File: config.mk
export PLATFORM = asap7
export DESIGN_NAME = fib_job_ctrl
export DESIGN_NICKNAME = d
export VERILOG_FILES = /design/src/rtl/fib_pkg.sv /design/src/rtl/fib_rsp_fifo.sv /design/src/rtl/fib_job_ctrl.sv
export SDC_FILE = /design/constraint.sdc
export NUM_CORES = 1
export LEC_CHECK = 0
export BUFFER_PORTS_ARGS = -buffer_cell BUFx2_ASAP7_75t_R
export CAP_MARGIN = 15
export CORE_MARGIN = 2.5
export CORE_UTILIZATION = 50
export CORNER = BC
export DETAILED_ROUTE_END_ITERATION = 16
export GPL_ROUTABILITY_DRIVEN = 0
export PLACE_DENSITY = 0.73
export SETUP_SLACK_MARGIN = 40.0
export SYNTH_ARGS = -nofsm -noshare
export SYNTH_HDL_FRONTEND = slang
export SYNTH_SLANG_ARGS = --single-unit
File: constraint.sdc
# times in ps, capacitances in fF
create_clock -name Clk -period 271 [get_ports Clk]
set_input_delay 67.75 -clock Clk [delete_from_list [all_inputs] [get_ports Clk]]
set_output_delay 67.75 -clock Clk [all_outputs]
set_load 0.5 [all_outputs]
File: src/rtl/fib_pkg.sv
// Shared definitions for the Fibonacci job controller: FSM states, default
// operand width and the response entry layout.
package fib_pkg;

   localparam int unsigned FIB_DW = 10;

   typedef enum logic [1:0] {
      IDLE = 2'd0,
      CLR  = 2'd1,
      RUN  = 2'd2
   } fib_state_e;

   typedef struct packed {
      logic [FIB_DW-1:0] number;
      logic [FIB_DW-1:0] result;
      logic              err;
   } fib_rsp_t;

endpackage

File: src/rtl/fib_rsp_fifo.sv
// Synchronous response FIFO with registered full/empty and a look-ahead count.
// Pop on empty is ignored; pointers wrap modulo DEPTH (power of two, >= 2).
module fib_rsp_fifo #(
   parameter int unsigned W     = 21,
   parameter int unsigned DEPTH = 4
) (
   input  logic                   Clk,
   input  logic                   Rst_n,
   input  logic                   push,
   input  logic [W-1:0]           wr_data,
   input  logic                   pop,
   output logic [W-1:0]           rd_data,
   output logic                   full,
   output logic                   empty,
   output logic [$clog2(DEPTH):0] count_nxt_c
);

   localparam int unsigned AW = $clog2(DEPTH);
   localparam int unsigned CW = AW + 1;

   logic [W-1:0]  mem [DEPTH];
   logic [AW-1:0] wr_ptr_q;
   logic [AW-1:0] rd_ptr_q;
   logic [CW-1:0] count_q;
   logic          do_pop;

   assign do_pop      = pop && !empty;
   assign count_nxt_c = count_q + CW'(push) - CW'(do_pop);
   assign rd_data     = mem[rd_ptr_q];

   // Storage cleared on reset so the head reads zero while empty.
   always_ff @(posedge Clk) begin
      if (!Rst_n) begin
         wr_ptr_q <= '0;
         rd_ptr_q <= '0;
         count_q  <= '0;
         empty    <= 1'b1;
         full     <= 1'b0;
         for (int unsigned i = 0; i < DEPTH; i++) begin
            mem[i] <= '0;
         end
      end else begin
         if (push) begin
            mem[wr_ptr_q] <= wr_data;
            wr_ptr_q      <= wr_ptr_q + AW'(1);
         end
         if (do_pop) begin
            rd_ptr_q <= rd_ptr_q + AW'(1);
         end
         count_q <= count_nxt_c;
         empty   <= (count_nxt_c == '0);
         full    <= (count_nxt_c == CW'(DEPTH));
      end
   end

endmodule

File: src/rtl/fib_job_ctrl.sv
// Sequences the Fib_Seq engine through reset/start/done for one job at a time
// and queues tagged results. Define FIB_TIMEOUT_EN to enable the RUN watchdog.
module fib_job_ctrl
   import fib_pkg::*;
#(
   parameter int unsigned DW         = FIB_DW,
   parameter int unsigned FIFO_DEPTH = 4,
   parameter int unsigned TIMEOUT    = 1023
) (
   input  logic          Clk,
   input  logic          Rst_n,
   input  logic          ReqValid,
   output logic          ReqReady,
   input  logic [DW-1:0] ReqNumber,
   output logic          FibRst,
   output logic          FibStart,
   output logic [DW-1:0] FibNumber,
   input  logic [DW-1:0] FibResult,
   input  logic          FibDone,
   output logic          RspValid,
   input  logic          RspReady,
   output logic [DW-1:0] RspNumber,
   output logic [DW-1:0] RspResult,
   output logic          RspErr,
   output logic          Busy
);

   localparam int unsigned CW = $clog2(FIFO_DEPTH) + 1;
`ifdef FIB_TIMEOUT_EN
   localparam int unsigned EW = 2*DW + 1;
   localparam int unsigned TW = $clog2(TIMEOUT + 1);
`else
   localparam int unsigned EW = 2*DW;
`endif

   fib_state_e    state_q;
   fib_state_e    state_nxt;
   logic          first_q;
   logic          accept;
   logic          push;
   logic          pop;
   logic [EW-1:0] push_data;
   logic [EW-1:0] head_data;
   logic          fifo_full;
   logic          fifo_empty;
   logic [CW-1:0] fifo_count_nxt;

   logic          req_ready_d;
   logic          fib_rst_d;
   logic          fib_start_d;
   logic          busy_d;
   logic [DW-1:0] fib_number_d;

`ifdef FIB_TIMEOUT_EN
   logic          push_err;
   logic [TW-1:0] run_cnt_q;
`else
   logic [31:0]   unused_timeout;
   assign unused_timeout = 32'(TIMEOUT);
`endif

   // State and registered outputs; outputs are precomputed from the next state.
   always_ff @(posedge Clk) begin
      if (!Rst_n) begin
         state_q   <= IDLE;
         first_q   <= 1'b0;
         ReqReady  <= 1'b0;
         FibRst    <= 1'b0;
         FibStart  <= 1'b0;
         FibNumber <= '0;
         Busy      <= 1'b0;
      end else begin
         state_q   <= state_nxt;
         first_q   <= (state_q == CLR);
         ReqReady  <= req_ready_d;
         FibRst    <= fib_rst_d;
         FibStart  <= fib_start_d;
         FibNumber <= fib_number_d;
         Busy      <= busy_d;
      end
   end

   // Done is stale during the first RUN cycle, so only later cycles may complete.
   always_comb begin
      state_nxt = state_q;
      accept    = 1'b0;
      push      = 1'b0;
`ifdef FIB_TIMEOUT_EN
      push_err  = 1'b0;
`endif
      case (state_q)
         IDLE: begin
            if (ReqValid && ReqReady) begin
               accept    = 1'b1;
               state_nxt = CLR;
            end
         end
         CLR: begin
            state_nxt = RUN;
         end
         RUN: begin
            if (!first_q && FibDone) begin
               push      = 1'b1;
               state_nxt = IDLE;
            end
`ifdef FIB_TIMEOUT_EN
            else if (run_cnt_q == TW'(TIMEOUT - 1)) begin
               push      = 1'b1;
               push_err  = 1'b1;
               state_nxt = IDLE;
            end
`endif
         end
         default: begin
            state_nxt = IDLE;
         end
      endcase
   end

   // Acceptance reserves a FIFO slot, judged on the post-edge occupancy.
   always_comb begin
      req_ready_d  = (state_nxt == IDLE) && (fifo_count_nxt < CW'(FIFO_DEPTH));
      fib_rst_d    = (state_nxt == CLR);
      fib_start_d  = (state_nxt == RUN);
      busy_d       = (state_nxt != IDLE);
      fib_number_d = accept ? ReqNumber : FibNumber;
   end

`ifdef FIB_TIMEOUT_EN
   // Counts completed RUN cycles of the current job.
   always_ff @(posedge Clk) begin
      if (!Rst_n || (state_q != RUN)) begin
         run_cnt_q <= '0;
      end else begin
         run_cnt_q <= run_cnt_q + TW'(1);
      end
   end

   assign push_data = {FibNumber, (push_err ? DW'(0) : FibResult), push_err};
   assign RspNumber = head_data[2*DW:DW+1];
   assign RspResult = head_data[DW:1];
   assign RspErr    = head_data[0];
`else
   assign push_data = {FibNumber, FibResult};
   assign RspNumber = head_data[2*DW-1:DW];
   assign RspResult = head_data[DW-1:0];
   assign RspErr    = 1'b0;
`endif

   assign RspValid = !fifo_empty;
   assign pop      = RspValid && RspReady;

   fib_rsp_fifo #(
      .W     (EW),
      .DEPTH (FIFO_DEPTH)
   ) u_rsp_fifo (
      .Clk         (Clk),
      .Rst_n       (Rst_n),
      .push        (push),
      .wr_data     (push_data),
      .pop         (pop),
      .rd_data     (head_data),
      .full        (fifo_full),
      .empty       (fifo_empty),
      .count_nxt_c (fifo_count_nxt)
   );

   // A full FIFO blocks acceptance, so a completing job always finds a free slot.
   a_no_push_full: assert property (@(posedge Clk) disable iff (!Rst_n) !(push && fifo_full));

endmodule

; ---- Word-level counts from Yosys, hierarchy flattened
; Memory sizes are Yosys's and may differ from the RTL's. A register that Yosys moved wholly into a read port is not among the register bits.
; Cells that the tools add are included.
[totals]
ramBits = 80
mem_count = 1
register_bits = 25
[memory_table]
columns = memory, words, word_bits, rd, rd_ports_with_merged_regs, write_ports, line_no
row1 = u_rsp_fifo.mem, 4, 20, 1, 1, 4, fib_rsp_fifo.sv:21  ; logic [W-1:0] mem [DEPTH];
[op_classes]
eq_ne = 4
n_reduce_logical = 12
magnitude_cmp = 1
n_addsub = 4
n_mux = 16
[op_table]
columns = cell, count
row1 = 20-bit 2-to-1 mux, 1
row2 = 20-bit OR reduction, 1
row3 = 2-bit 2-to-1 mux, 5
row4 = 1-bit 2-to-1 mux, 9
row5 = 2-bit one-hot mux with 3 select lines, 1
row6 = 1-bit logical AND, 5
row7 = 2-bit by 1-bit adder with 2-bit output (second input constant), 2
row8 = 2-bit by 1-bit == test with 1-bit output (second input constant), 2
row9 = 2-bit == test (second input constant), 2
row10 = 2-bit zero test, 2
row11 = 3-bit by 1-bit adder with 3-bit output, 1
row12 = 3-bit zero test, 1
row13 = 3-bit less-than comparator (second input constant), 1
row14 = 3-bit by 1-bit subtractor with 3-bit output, 1
row15 = 1-bit zero test, 2
row16 = 2-bit nonzero test, 1

; ---- Logic depth before layout (Yosys ltp)
; Gate-level depths: netlist of the first run.
[depth]
word_depth = 9
depth_mapped = 6
depth_no_buf = 5

; ---- Modules after synthesis
; From an unflattened synthesis of the first run, not the netlist that was laid out.
[unflattened]
hier_cells = 576
hier_area_um2 = 72.754
[modules_own_cells]
columns = module, area_each_um2, cells_each, seq_area_each_um2, instances
row1 = fib_rsp_fifo, 62.723, 501, 26.536, 1
row2 = fib_job_ctrl, 10.031, 75, 4.374, 1

; ---- Worst setup path before layout of the first run
; Ideal clock, no wire load.
[synth_path]
path_kind = reg-to-output
from = register with a tool-made name
to = output RspNumber[0]
path_buffers = 2
stages_incl_launch_ff = 6
arrival_time_ps = 128.7
path_slack_ps = 74.5
path_cell_list = DFFHQNx1 BUFx2 BUFx2 NAND2x1 OA211x2 AO21x1
[synth_lines]
columns = item, line_no
row1 = end: declaration, fib_job_ctrl.sv:22  ; output logic [DW-1:0] RspNumber,

==> impl_metrics.toml, run 1 <==
[timing]
worst_slack_ps = 5.367
worst_slew_margin_pct = 70.01
worstMarginPinSlew_ps = 95.98
fin_worst_hold_slack_ps = 32.30
finClkSkew_ps = 3.787
hold_viol = 0
setup_viol_count_final = 0
max_freq_ghz = 3.765
drv_slew = 0
fin_crit_sh_pct = 98.02
unrepaired_setup_endpoints_after_global_routing = "yes"
finalWorstPathRequiredPeriod_ps = 265.6

[detailed_routing]
drt_pass1_iterations = 4
drtAntennaViolNets = 0
vias = 4821
finalWirelength_um = 1425
drt-vias-per-instance = 7.111
drc_errors = 0
avgRoutedWirePerCell_um = 2.102
drt-initial-drc-count = 135

[logic_synthesis]
average_footprint_of_a_synthesized_cell_um2 = 0.1278
netlist_instances = 539
ys_seq_elements = 105
synth.cell_area_um2 = 68.88
ys_types = 29
synthDominantAreaCellType = "DFFHQNx1_ASAP7_75t_R"
yosysWarnings = 1
sequential_area_share_after_synthesis_pct = 44.45
synth.area.top_cells = "DFFHQNx1_ASAP7_75t_R, AO21x2_ASAP7_75t_R, AND3x1_ASAP7_75t_R, AO21x1_ASAP7_75t_R, OA211x2_ASAP7_75t_R"
synth_largest_type_area_fraction_pct = 44.45
syn_nets = 564

[floorplan]
start_util_pct = 52.07
die_h_um = 16.74
die_area_um2 = 280.1
top_level_ports = 61
die_w_um = 16.74
row_count = 42
floorplan.core_area_um2 = 132.3

[layout]
final-instance-count-excl-fill = 678
antenna-diode-count = 0
final_util_pct = 58.76
final_layout_size_suffix_gt1_share_pct = 33.33
seq_area_um2 = 30.63
fillers = 719
final_cell_mix = "DFFHQNx1_ASAP7_75t_R, INVx1_ASAP7_75t_R, BUFx2_ASAP7_75t_R"
layout.cells.most_common = "DFFHQNx1_ASAP7_75t_R"
area_growth_syn_to_layout_pct = 12.85
multi_input_comb_area_um2 = 31.45
finish.net_count = 616

[run]
max_cap_viol_count = 0

[power_and_ir_drop]
report.power.total_w = 0.001209
total_leakage_power_nw = 54.49
peakVddDrop_uv = 4604
power.density_cell_area_mw_per_mm2 = 15550

[clocking]
cts.reportedPaths.clkPinSlew_ps = 22
h-tree-depth = 3
tritoncts_num_sinks = 105
cts_buffers = 9
ctsRootBufferMaster = "BUFx4_ASAP7_75t_R"
cts_tree = "done"
cts.path.max_buffers = 2
worstSkewPairLatency_ps = 50

[placed_design]
place.detailed.hpwl_um = 976.3
detailedPlace.worstSlack_ps = 38.27
place.port_buffers = 59
placedCellCount = 657

[grt]
grt_pass1_wl_um = 2245
grt_start_max_net_pins = 25
grt_pass1_vias = 4476
overflow = 0
global_route.usage.total_pct = 6.127

[run_status]
result_of_the_run = "finished clean"

[worst_hold_path]
min_path_type = "in2reg"
hp-start = "FibResult[4]"

[setup_path]
max_stage_delay_ps = 51
worstPathCellList = "BUFx6f > BUFx12f > NAND2x1 > OA211x2 > AO21x1 > BUFx3"
buffers_inverters_on_critical_path = 3
crit_required_ps = 203
crit_path_max_fanout = 8
critPathSlowestCell = "DFFHQNx2_ASAP7_75t_R"
critPathTopFamily = "flip-flops"
critical_path.startpoint_type = "flop"
critical_path_arrival_ps = 198
crit_path_end_kind = "output pin"
critical_path.reg2reg.startpoint = "state_q[0]"
worst-setup-path-type = "reg2out"
## cell type report
class / count / share of cell area (%)
Sequential cell: 105 / 39.41
Tie cell: 1 / 0.05627
Inverter: 81 / 4.671
Multi-Input combinational cell: 311 / 40.46
Timing Repair Buffer: 82 / 9.454
Clock buffer: 14 / 2.795
Tap cell: 84 / 3.151
## kinds of logic after synthesis
family | count (synthesis) | share of synthesized area, %
flops | 105 | 44.45
compound gates | 158 | 24.66
buf+inv | 122 | 10.41
xor+xnor | 6 | 1.397
other cells | 1 | 0.06351
simple gates | 147 | 19.01
## state kept, by name, summed over array words and instances, names as in the netlist, named ones only
name                 flops
ReqReady                 1
state_q                  1
u_rsp_fifo.mem          80
FibNumber               10
FibStart                 1
Busy                     1
u_rsp_fifo.empty         1
u_rsp_fifo.wr_ptr_q      2
u_rsp_fifo.count_q       3
first_q                  1
u_rsp_fifo.rd_ptr_q      2
## worst reg2reg max path, delay by kind of cell, from the launching register on
kind / cells / stage delay (ps)
flip-flops: 1 / 55
AO/OA/AOI/OAI: 1 / 16
buffers and inverters: 2 / 43
AND/OR/NAND/NOR: 2 / 81
## final timing paths
check	to	slack, ps	cells past startpoint
setup / recovery	RspNumber[0]	5	6
hold / removal	u_rsp_fifo.mem[3][4]	32	2
setup reg to reg	u_rsp_fifo.mem[1][13]	65	5
hold reg to reg	u_rsp_fifo.mem[1][16]	42	1
## routing by layer
layer / wire length (µm) / GRT usage [%] / vias up
M7: 0 / 0 / -
M5: 49 / 2.101 / 0
M6: 0 / 0 / 0
M1: - / - / 1900
M2: 543 / 13.86 / 2583
M4: 175 / 2.611 / 46
M3: 657 / 11.42 / 292
## Yosys cell counts, drive strengths merged
library cell and instances:
AO22 20, AO221 1, OR3 23, AND2 9, NAND2 35, OR4 4
OAI21 22, AND5 2, AND4 5, OR2 1, XNOR2 6, TIELO 1
AO21 82, OA21 2, AND3 44, DFFHQN 105, INV 81, OA31 1
NOR2 24, BUF 41, OA211 30
## stage by stage
step	area, µm²	TNS, ps
finish	77.73	0
detailed placement	73.60	0
global placement	73.60	0
floorplan	68.88	0
CTS	77.30	0
global route	77.73	-0.2921
## power by group
| part | internal (W) | total [W] | switching, W |
|---|---|---|---|
| registers | 0.000619 | 0.000648 | 0.0000289 |
| logic | 0.0000786 | 0.000159 | 0.0000807 |
| clock network | 0.000212 | 0.000401 | 0.000190 |
| total | 0.000909 | 0.00121 | 0.000299 |
## timing repair
item | 4_1_cts | 5_1_grt
resized for setup | 25 | 13
setup endpoints to repair | 20 | 20
pin swaps | 4 | 8
gates cloned | 3 | 1
hold buffers | 0 | 0
setup buffers | 3 | 0
(Power assumes the default switching activity.)
==> inputs of run 2 (changes only) <==
--- a/config.mk
+++ b/config.mk
@@ -7,13 +7,11 @@
 export LEC_CHECK = 0
 export BUFFER_PORTS_ARGS = -buffer_cell BUFx2_ASAP7_75t_R
 export CAP_MARGIN = 15
-export CORE_MARGIN = 2.5
 export CORE_UTILIZATION = 50
 export CORNER = BC
 export DETAILED_ROUTE_END_ITERATION = 16
 export GPL_ROUTABILITY_DRIVEN = 0
 export PLACE_DENSITY = 0.73
-export SETUP_SLACK_MARGIN = 40.0
 export SYNTH_ARGS = -nofsm -noshare
 export SYNTH_HDL_FRONTEND = slang
 export SYNTH_SLANG_ARGS = --single-unit
==> constraint.sdc (replaced) <==
# times in ps, capacitances in fF
create_clock -name Clk -period 325 [get_ports Clk]
set_input_delay 81.25 -clock Clk [delete_from_list [all_inputs] [get_ports Clk]]
set_output_delay 81.25 -clock Clk [all_outputs]
set_load 0.5 [all_outputs]
==> run 2 against run 1 <==
Compared with the run above:
- sequential share of layout area grew 1.4 points
- largest power group unchanged
- clock power shrank 29%
- global-route usage grew 2.4 points
- critical path depth shrank 1
- non-clock buffer count shrank 12
- sequential power shrank 17%
- cell area shrank 3.4%
- routed wire length shrank 8.1%
- clock skew shrank 0.59 ps
- combinational power shrank 18%
- final cell count shrank 1.2%
==> impl_metrics.toml, run 2 (synthesis results as in run 1) <==
[timing]
worst_slew_margin_pct = 58.80
drv_slew = 0
fin_worst_hold_slack_ps = 40.53
unrepaired_setup_endpoints_after_global_routing = "no"
max_freq_ghz = 3.350
fin_crit_sh_pct = 91.84
finalWorstPathRequiredPeriod_ps = 298.5
worstMarginPinSlew_ps = 131.8
fin_setup_tns_ps = 0
hold_viol = 0
finClkSkew_ps = 3.200
setup_viol_count_final = 0

[power_and_ir_drop]
power.switching_w = 0.0002618
switching_power_as_a_share_of_total_power_pct = 27.45
power.share.clock_pct = 29.8
share_seq_of_total_power_pct = 56.6
total_leakage_power_nw = 50.01
p_int_w = 0.0006920
peakVddDrop_uv = 4165
power.density_cell_area_mw_per_mm2 = 12710
report.power.total_w = 0.0009539
combinational_power_share_pct = 13.6

[layout]
final_cell_mix = "DFFHQNx1_ASAP7_75t_R, INVx1_ASAP7_75t_R, BUFx2_ASAP7_75t_R"
final_design_area_no_fill_um2 = 75.07
antenna-diode-count = 0
finish.net_count = 604
area_growth_syn_to_layout_pct = 8.996
top_regs = "u_rsp_fifo.mem: 80 flops, FibNumber: 10 flops, u_rsp_fifo.count_q: 3 flops"
final_layout_size_suffix_gt1_share_pct = 30.82
largest_register_ffs = 80
regMostFlops = "u_rsp_fifo.mem"
fillers = 725
layout.cells.most_common = "DFFHQNx1_ASAP7_75t_R"

[clocking]
ctsRootBufferMaster = "BUFx4_ASAP7_75t_R"
cts_buffers = 9
cts_tree = "done"
cts.reportedPaths.clkPinSlew_ps = 23
h-tree-depth = 3
tritoncts_num_sinks = 105
worstSkewPairLatency_ps = 50
cts.path.max_buffers = 2

[setup_path]
critical_path.startpoint_type = "flop"
number_of_cells_on_the_worst_reg_to_reg_path = 5
crit_required_ps = 244
crit_path_end_kind = "output pin"
worstReg2RegEnd = "u_rsp_fifo.mem[2][14]"
crit_path_max_fanout = 34
rrSetupSlack_ps = 100
worst-setup-path-type = "reg2out"
critical_path_arrival_ps = 217
critical_path.reg2reg.startpoint = "state_q[0]"

[detailed_routing]
avgRoutedWirePerCell_um = 1.954
drt-initial-drc-count = 142
length_of_routed_wiring_on_m2_um = 541
dr_wl_m3_um = 637
drt_pass1_iterations = 4
m4_length_um = 102
drt-vias-per-instance = 7.009
drc_errors = 0
vias = 4696
drtAntennaViolNets = 0
finalWirelength_um = 1309

[run_status]
result_of_the_run = "finished clean"

[run]
max_cap_viol_count = 0

[floorplan]
start_util_pct = 50.86
floorplan.core_area_um2 = 135.4
die_area_um2 = 188.7
top_level_ports = 61
row_count = 43
die_h_um = 13.74
die_w_um = 13.74

[worst_hold_path]
hold_path_depth = 1
hold-path-endpoint = "u_rsp_fifo.mem[2][19]"
hp-start = "FibNumber[9]"
min_path_type = "reg2reg"

[grt]
grt_start_max_net_pins = 65
overflow = 0
grt_pass1_wl_um = 2095
grt_pass1_vias = 4483
global_route.usage.total_pct = 8.497

[placed_design]
place.detailed.hpwl_um = 847.6
place_area_um2 = 72.84
place.port_buffers = 59
[run 2: power groups by stage]
stage               sequential (W)  clock, W  combinational, W
CTS                       0.000540  0.000286          0.000129
global route              0.000541  0.000299          0.000136
floorplan                 0.000556         0         0.0000997
detailed placement        0.000560         0          0.000129
global placement          0.000560         0          0.000128
finish                    0.000540  0.000285          0.000130
[run 2: final cells by class]
class                      count  area, µm²  area share (%)
inverter                      81      3.616           4.816
clock buffer                  12      1.385           1.845
tap                           86      2.508           3.340
tie                            1    0.04374         0.05826
multi-input combinational    311      31.04           41.35
timing repair buffer          70      5.438           7.244
clock inverter                 4     0.4082          0.5438
sequential                   105      30.63           40.80
[run 2: timing repair]
action	4_1_cts	5_1_grt
setup endpoints to repair	0	1
setup buffers	0	5
hold buffers	0	0
resized for setup	0	0
[run 2: worst max path at each step]
stage | to | slack (ps) | depth (start not counted)
detailed placement | u_rsp_fifo.mem[0][12] | 63 | 5
floorplan | RspNumber[0] | 115 | 5
finish | RspNumber[1] | 27 | 5
global route | RspNumber[1] | 18 | 5
global placement | u_rsp_fifo.mem[0][12] | 65 | 5
CTS | RspNumber[1] | 12 | 5
[run 2: per-stage QoR]
step,setup WS (ps),util [%],std cells
floorplan,115.0,-,539
global placement,65.13,53.79,649
detailed placement,63.01,53.79,649
CTS,11.94,55.11,665
global route,18.29,55.44,670
finish,26.51,55.44,670
[run 2: routing by layer]
layer / vias to the layer above / part of all wire [%] / track usage (%)
M7: - / 0 / 0
M2: 2572 / 41 / 19.19
M5: 0 / 2.1 / 1.847
M4: 39 / 7.8 / 3.371
M1: 1878 / - / -
M3: 207 / 49 / 17.00
M6: 0 / 0 / 0
[run 2: critical path, stage by stage, from the launching register on]
cell and delay, ps:
DFFHQNx2_ASAP7_75t_R 60, BUFx6f_ASAP7_75t_R 28, NAND2x1_ASAP7_75t_R 8, OA211x2_ASAP7_75t_R 27, AO21x1_ASAP7_75t_R 17, BUFx2_ASAP7_75t_R 13
==> inputs of run 3 (changes only) <==
==> constraint.sdc (replaced) <==
# times in ps, capacitances in fF
create_clock -name Clk -period 290 [get_ports Clk]
set_input_delay 72.5 -clock Clk [delete_from_list [all_inputs] [get_ports Clk]]
set_output_delay 72.5 -clock Clk [all_outputs]
set_load 0.5 [all_outputs]
==> run 3 against run 2 <==
Compared with the run above:
- the flow now finishes with violations (setup timing)
- global-route usage rose by 0.13 points
- largest cell class unchanged
- final cell count fell by 0.15%
- critical path depth fell by 1
- critical endpoint unchanged
- non-clock buffer count did not move
- clock skew barely moved
- worst setup slack got worse by 37 ps
- core utilization rose by 0.11 points
- combinational power rose by 12%
- critical path type unchanged
- worst hold slack got worse by 3.8 ps
- clock power rose by 25%
- routed wire length fell by 0.38%
==> impl_metrics.toml, run 3 (synthesis results as in run 1) <==
[layout]
regMostFlops = "u_rsp_fifo.mem"
layout.cells.most_common = "DFFHQNx1_ASAP7_75t_R"
largest_register_ffs = 80
final-instance-count-excl-fill = 669
final_cell_mix = "DFFHQNx1_ASAP7_75t_R, INVx1_ASAP7_75t_R, BUFx2_ASAP7_75t_R"
final_layout_size_suffix_gt1_share_pct = 30.87
area_growth_syn_to_layout_pct = 9.208
final_design_area_no_fill_um2 = 75.22
top_regs = "u_rsp_fifo.mem: 80 flops, FibNumber: 10 flops, u_rsp_fifo.count_q: 3 flops"
antenna-diode-count = 0
finish.net_count = 604

[timing]
hold_viol = 0
fin_worst_hold_slack_ps = 36.71
drv_slew = 0
finClkSkew_ps = 3.247
worstMarginPinSlew_ps = 131.6
unrepaired_setup_endpoints_after_global_routing = "no"
worst_slew_margin_pct = 58.87
finalWorstPathRequiredPeriod_ps = 300.3
setup_viol_count_final = 7
max_freq_ghz = 3.330
fin_setup_tns_ps = -43.53
fin_crit_sh_pct = 103.5
worst_slack_ps = -10.28

[power_and_ir_drop]
total_leakage_power_nw = 49.89
power.density_cell_area_mw_per_mm2 = 14700
peakVddDrop_uv = 6152

[grt]
global_route.usage.total_pct = 8.622
grt_pass1_wl_um = 2106
overflow = 0
grt_start_max_net_pins = 53
grt_pass1_vias = 4526

[detailed_routing]
drc_errors = 0
vias = 4736
finalWirelength_um = 1304
drt_pass1_iterations = 4
drt-initial-drc-count = 106
drtAntennaViolNets = 0
avgRoutedWirePerCell_um = 1.949
drt-vias-per-instance = 7.079

[placed_design]
place_area_um2 = 73.16
place.port_buffers = 59
place.detailed.hpwl_um = 861.4
placedCellCount = 654
detailedPlace.worstSlack_ps = 48.85

[clocking]
ctsRootBufferMaster = "BUFx4_ASAP7_75t_R"
total_setup_buffers_inserted_after_cts = 0
tritoncts_num_sinks = 105
cts_buffers = 9
cts_tree = "done"
worstSkewPairLatency_ps = 50
cts.path.max_buffers = 2
h-tree-depth = 3
cts.reportedPaths.clkPinSlew_ps = 22

[setup_path]
crit_required_ps = 218
critical_path.startpoint_type = "flop"
crit_path_max_fanout = 52
crit_path_end_kind = "output pin"
critical_path_arrival_ps = 228
worst-setup-path-type = "reg2out"

[worst_hold_path]
min_path_type = "in2reg"

[floorplan]
start_util_pct = 50.86
top_level_ports = 61
floorplan.core_area_um2 = 135.4
die_area_um2 = 188.7
die_w_um = 13.74
die_h_um = 13.74
row_count = 43

[run]
max_cap_viol_count = 0

[run_status]
result_of_the_run = "complete, but fails checks"
violated_checks = "setup timing"
-- run 3: changes by cell type in the layout (fill, tap and decap cells not counted), sizes merged --
cell / previous run / this run
INV: 85 / 84
-- run 3: worst max-delay path: stages, from the launching register on --
cell and delay (ps):
DFFHQNx2_ASAP7_75t_R 46, BUFx6f_ASAP7_75t_R 20, OA211x2_ASAP7_75t_R 45, AO21x1_ASAP7_75t_R 17, BUFx2_ASAP7_75t_R 13
-- run 3: path summary, 6_finish.rpt --
path / from / endpoint / slack, ps / depth (start not counted)
setup / recovery: flop / RspNumber[1] / -10 / 4
hold / removal: FibResult[1] / u_rsp_fifo.mem[3][1] / 37 / 2
setup reg to reg: state_q[0] / u_rsp_fifo.mem[2][12] / 78 / 5
hold reg to reg: FibNumber[9] / u_rsp_fifo.mem[2][19] / 40 / 1
-- run 3: cell type report --
type | instances | area (µm²)
Sequential cell | 105 | 30.63
Timing Repair Buffer | 70 | 5.322
Inverter | 81 | 3.630
Clock inverter | 3 | 0.2187
Multi-Input combinational cell | 311 | 31.04
Fill cell | 727 | 60.20
Clock buffer | 12 | 1.823
Tap cell | 86 | 2.508
Tie cell | 1 | 0.04374
-- run 3: routing by layer --
layer	vias up	global-route usage, %	wire (µm)
M1	1877	-	-
M2	2539	18.81	521
M3	271	17.29	629
M4	49	3.517	114
M5	0	2.455	38
M6	0	0	0
M7	-	0	0
-- run 3: metrics by stage --
| step | util (%) | power, W |
|---|---|---|
| after floorplan | - | 0.0007352 |
| after global placement | 54.03 | 0.0007716 |
| after detailed placement | 54.03 | 0.0007722 |
| after CTS | 55.53 | 0.001109 |
| after global routing | 55.54 | 0.001131 |
| final | 55.54 | 0.001105 |
-- run 3: report_power, final --
group	internal, W	switching (W)	total (W)
clock	0.000172	0.000183	0.000355
sequential	0.000578	0.0000268	0.000605
combinational	0.0000711	0.0000739	0.000145
-- run 3: repair_timing --
item / in CTS / in global routing
endpoints found under the setup margin: 0 / 20
hold buffers: 0 / 0
resized for setup: 0 / 1
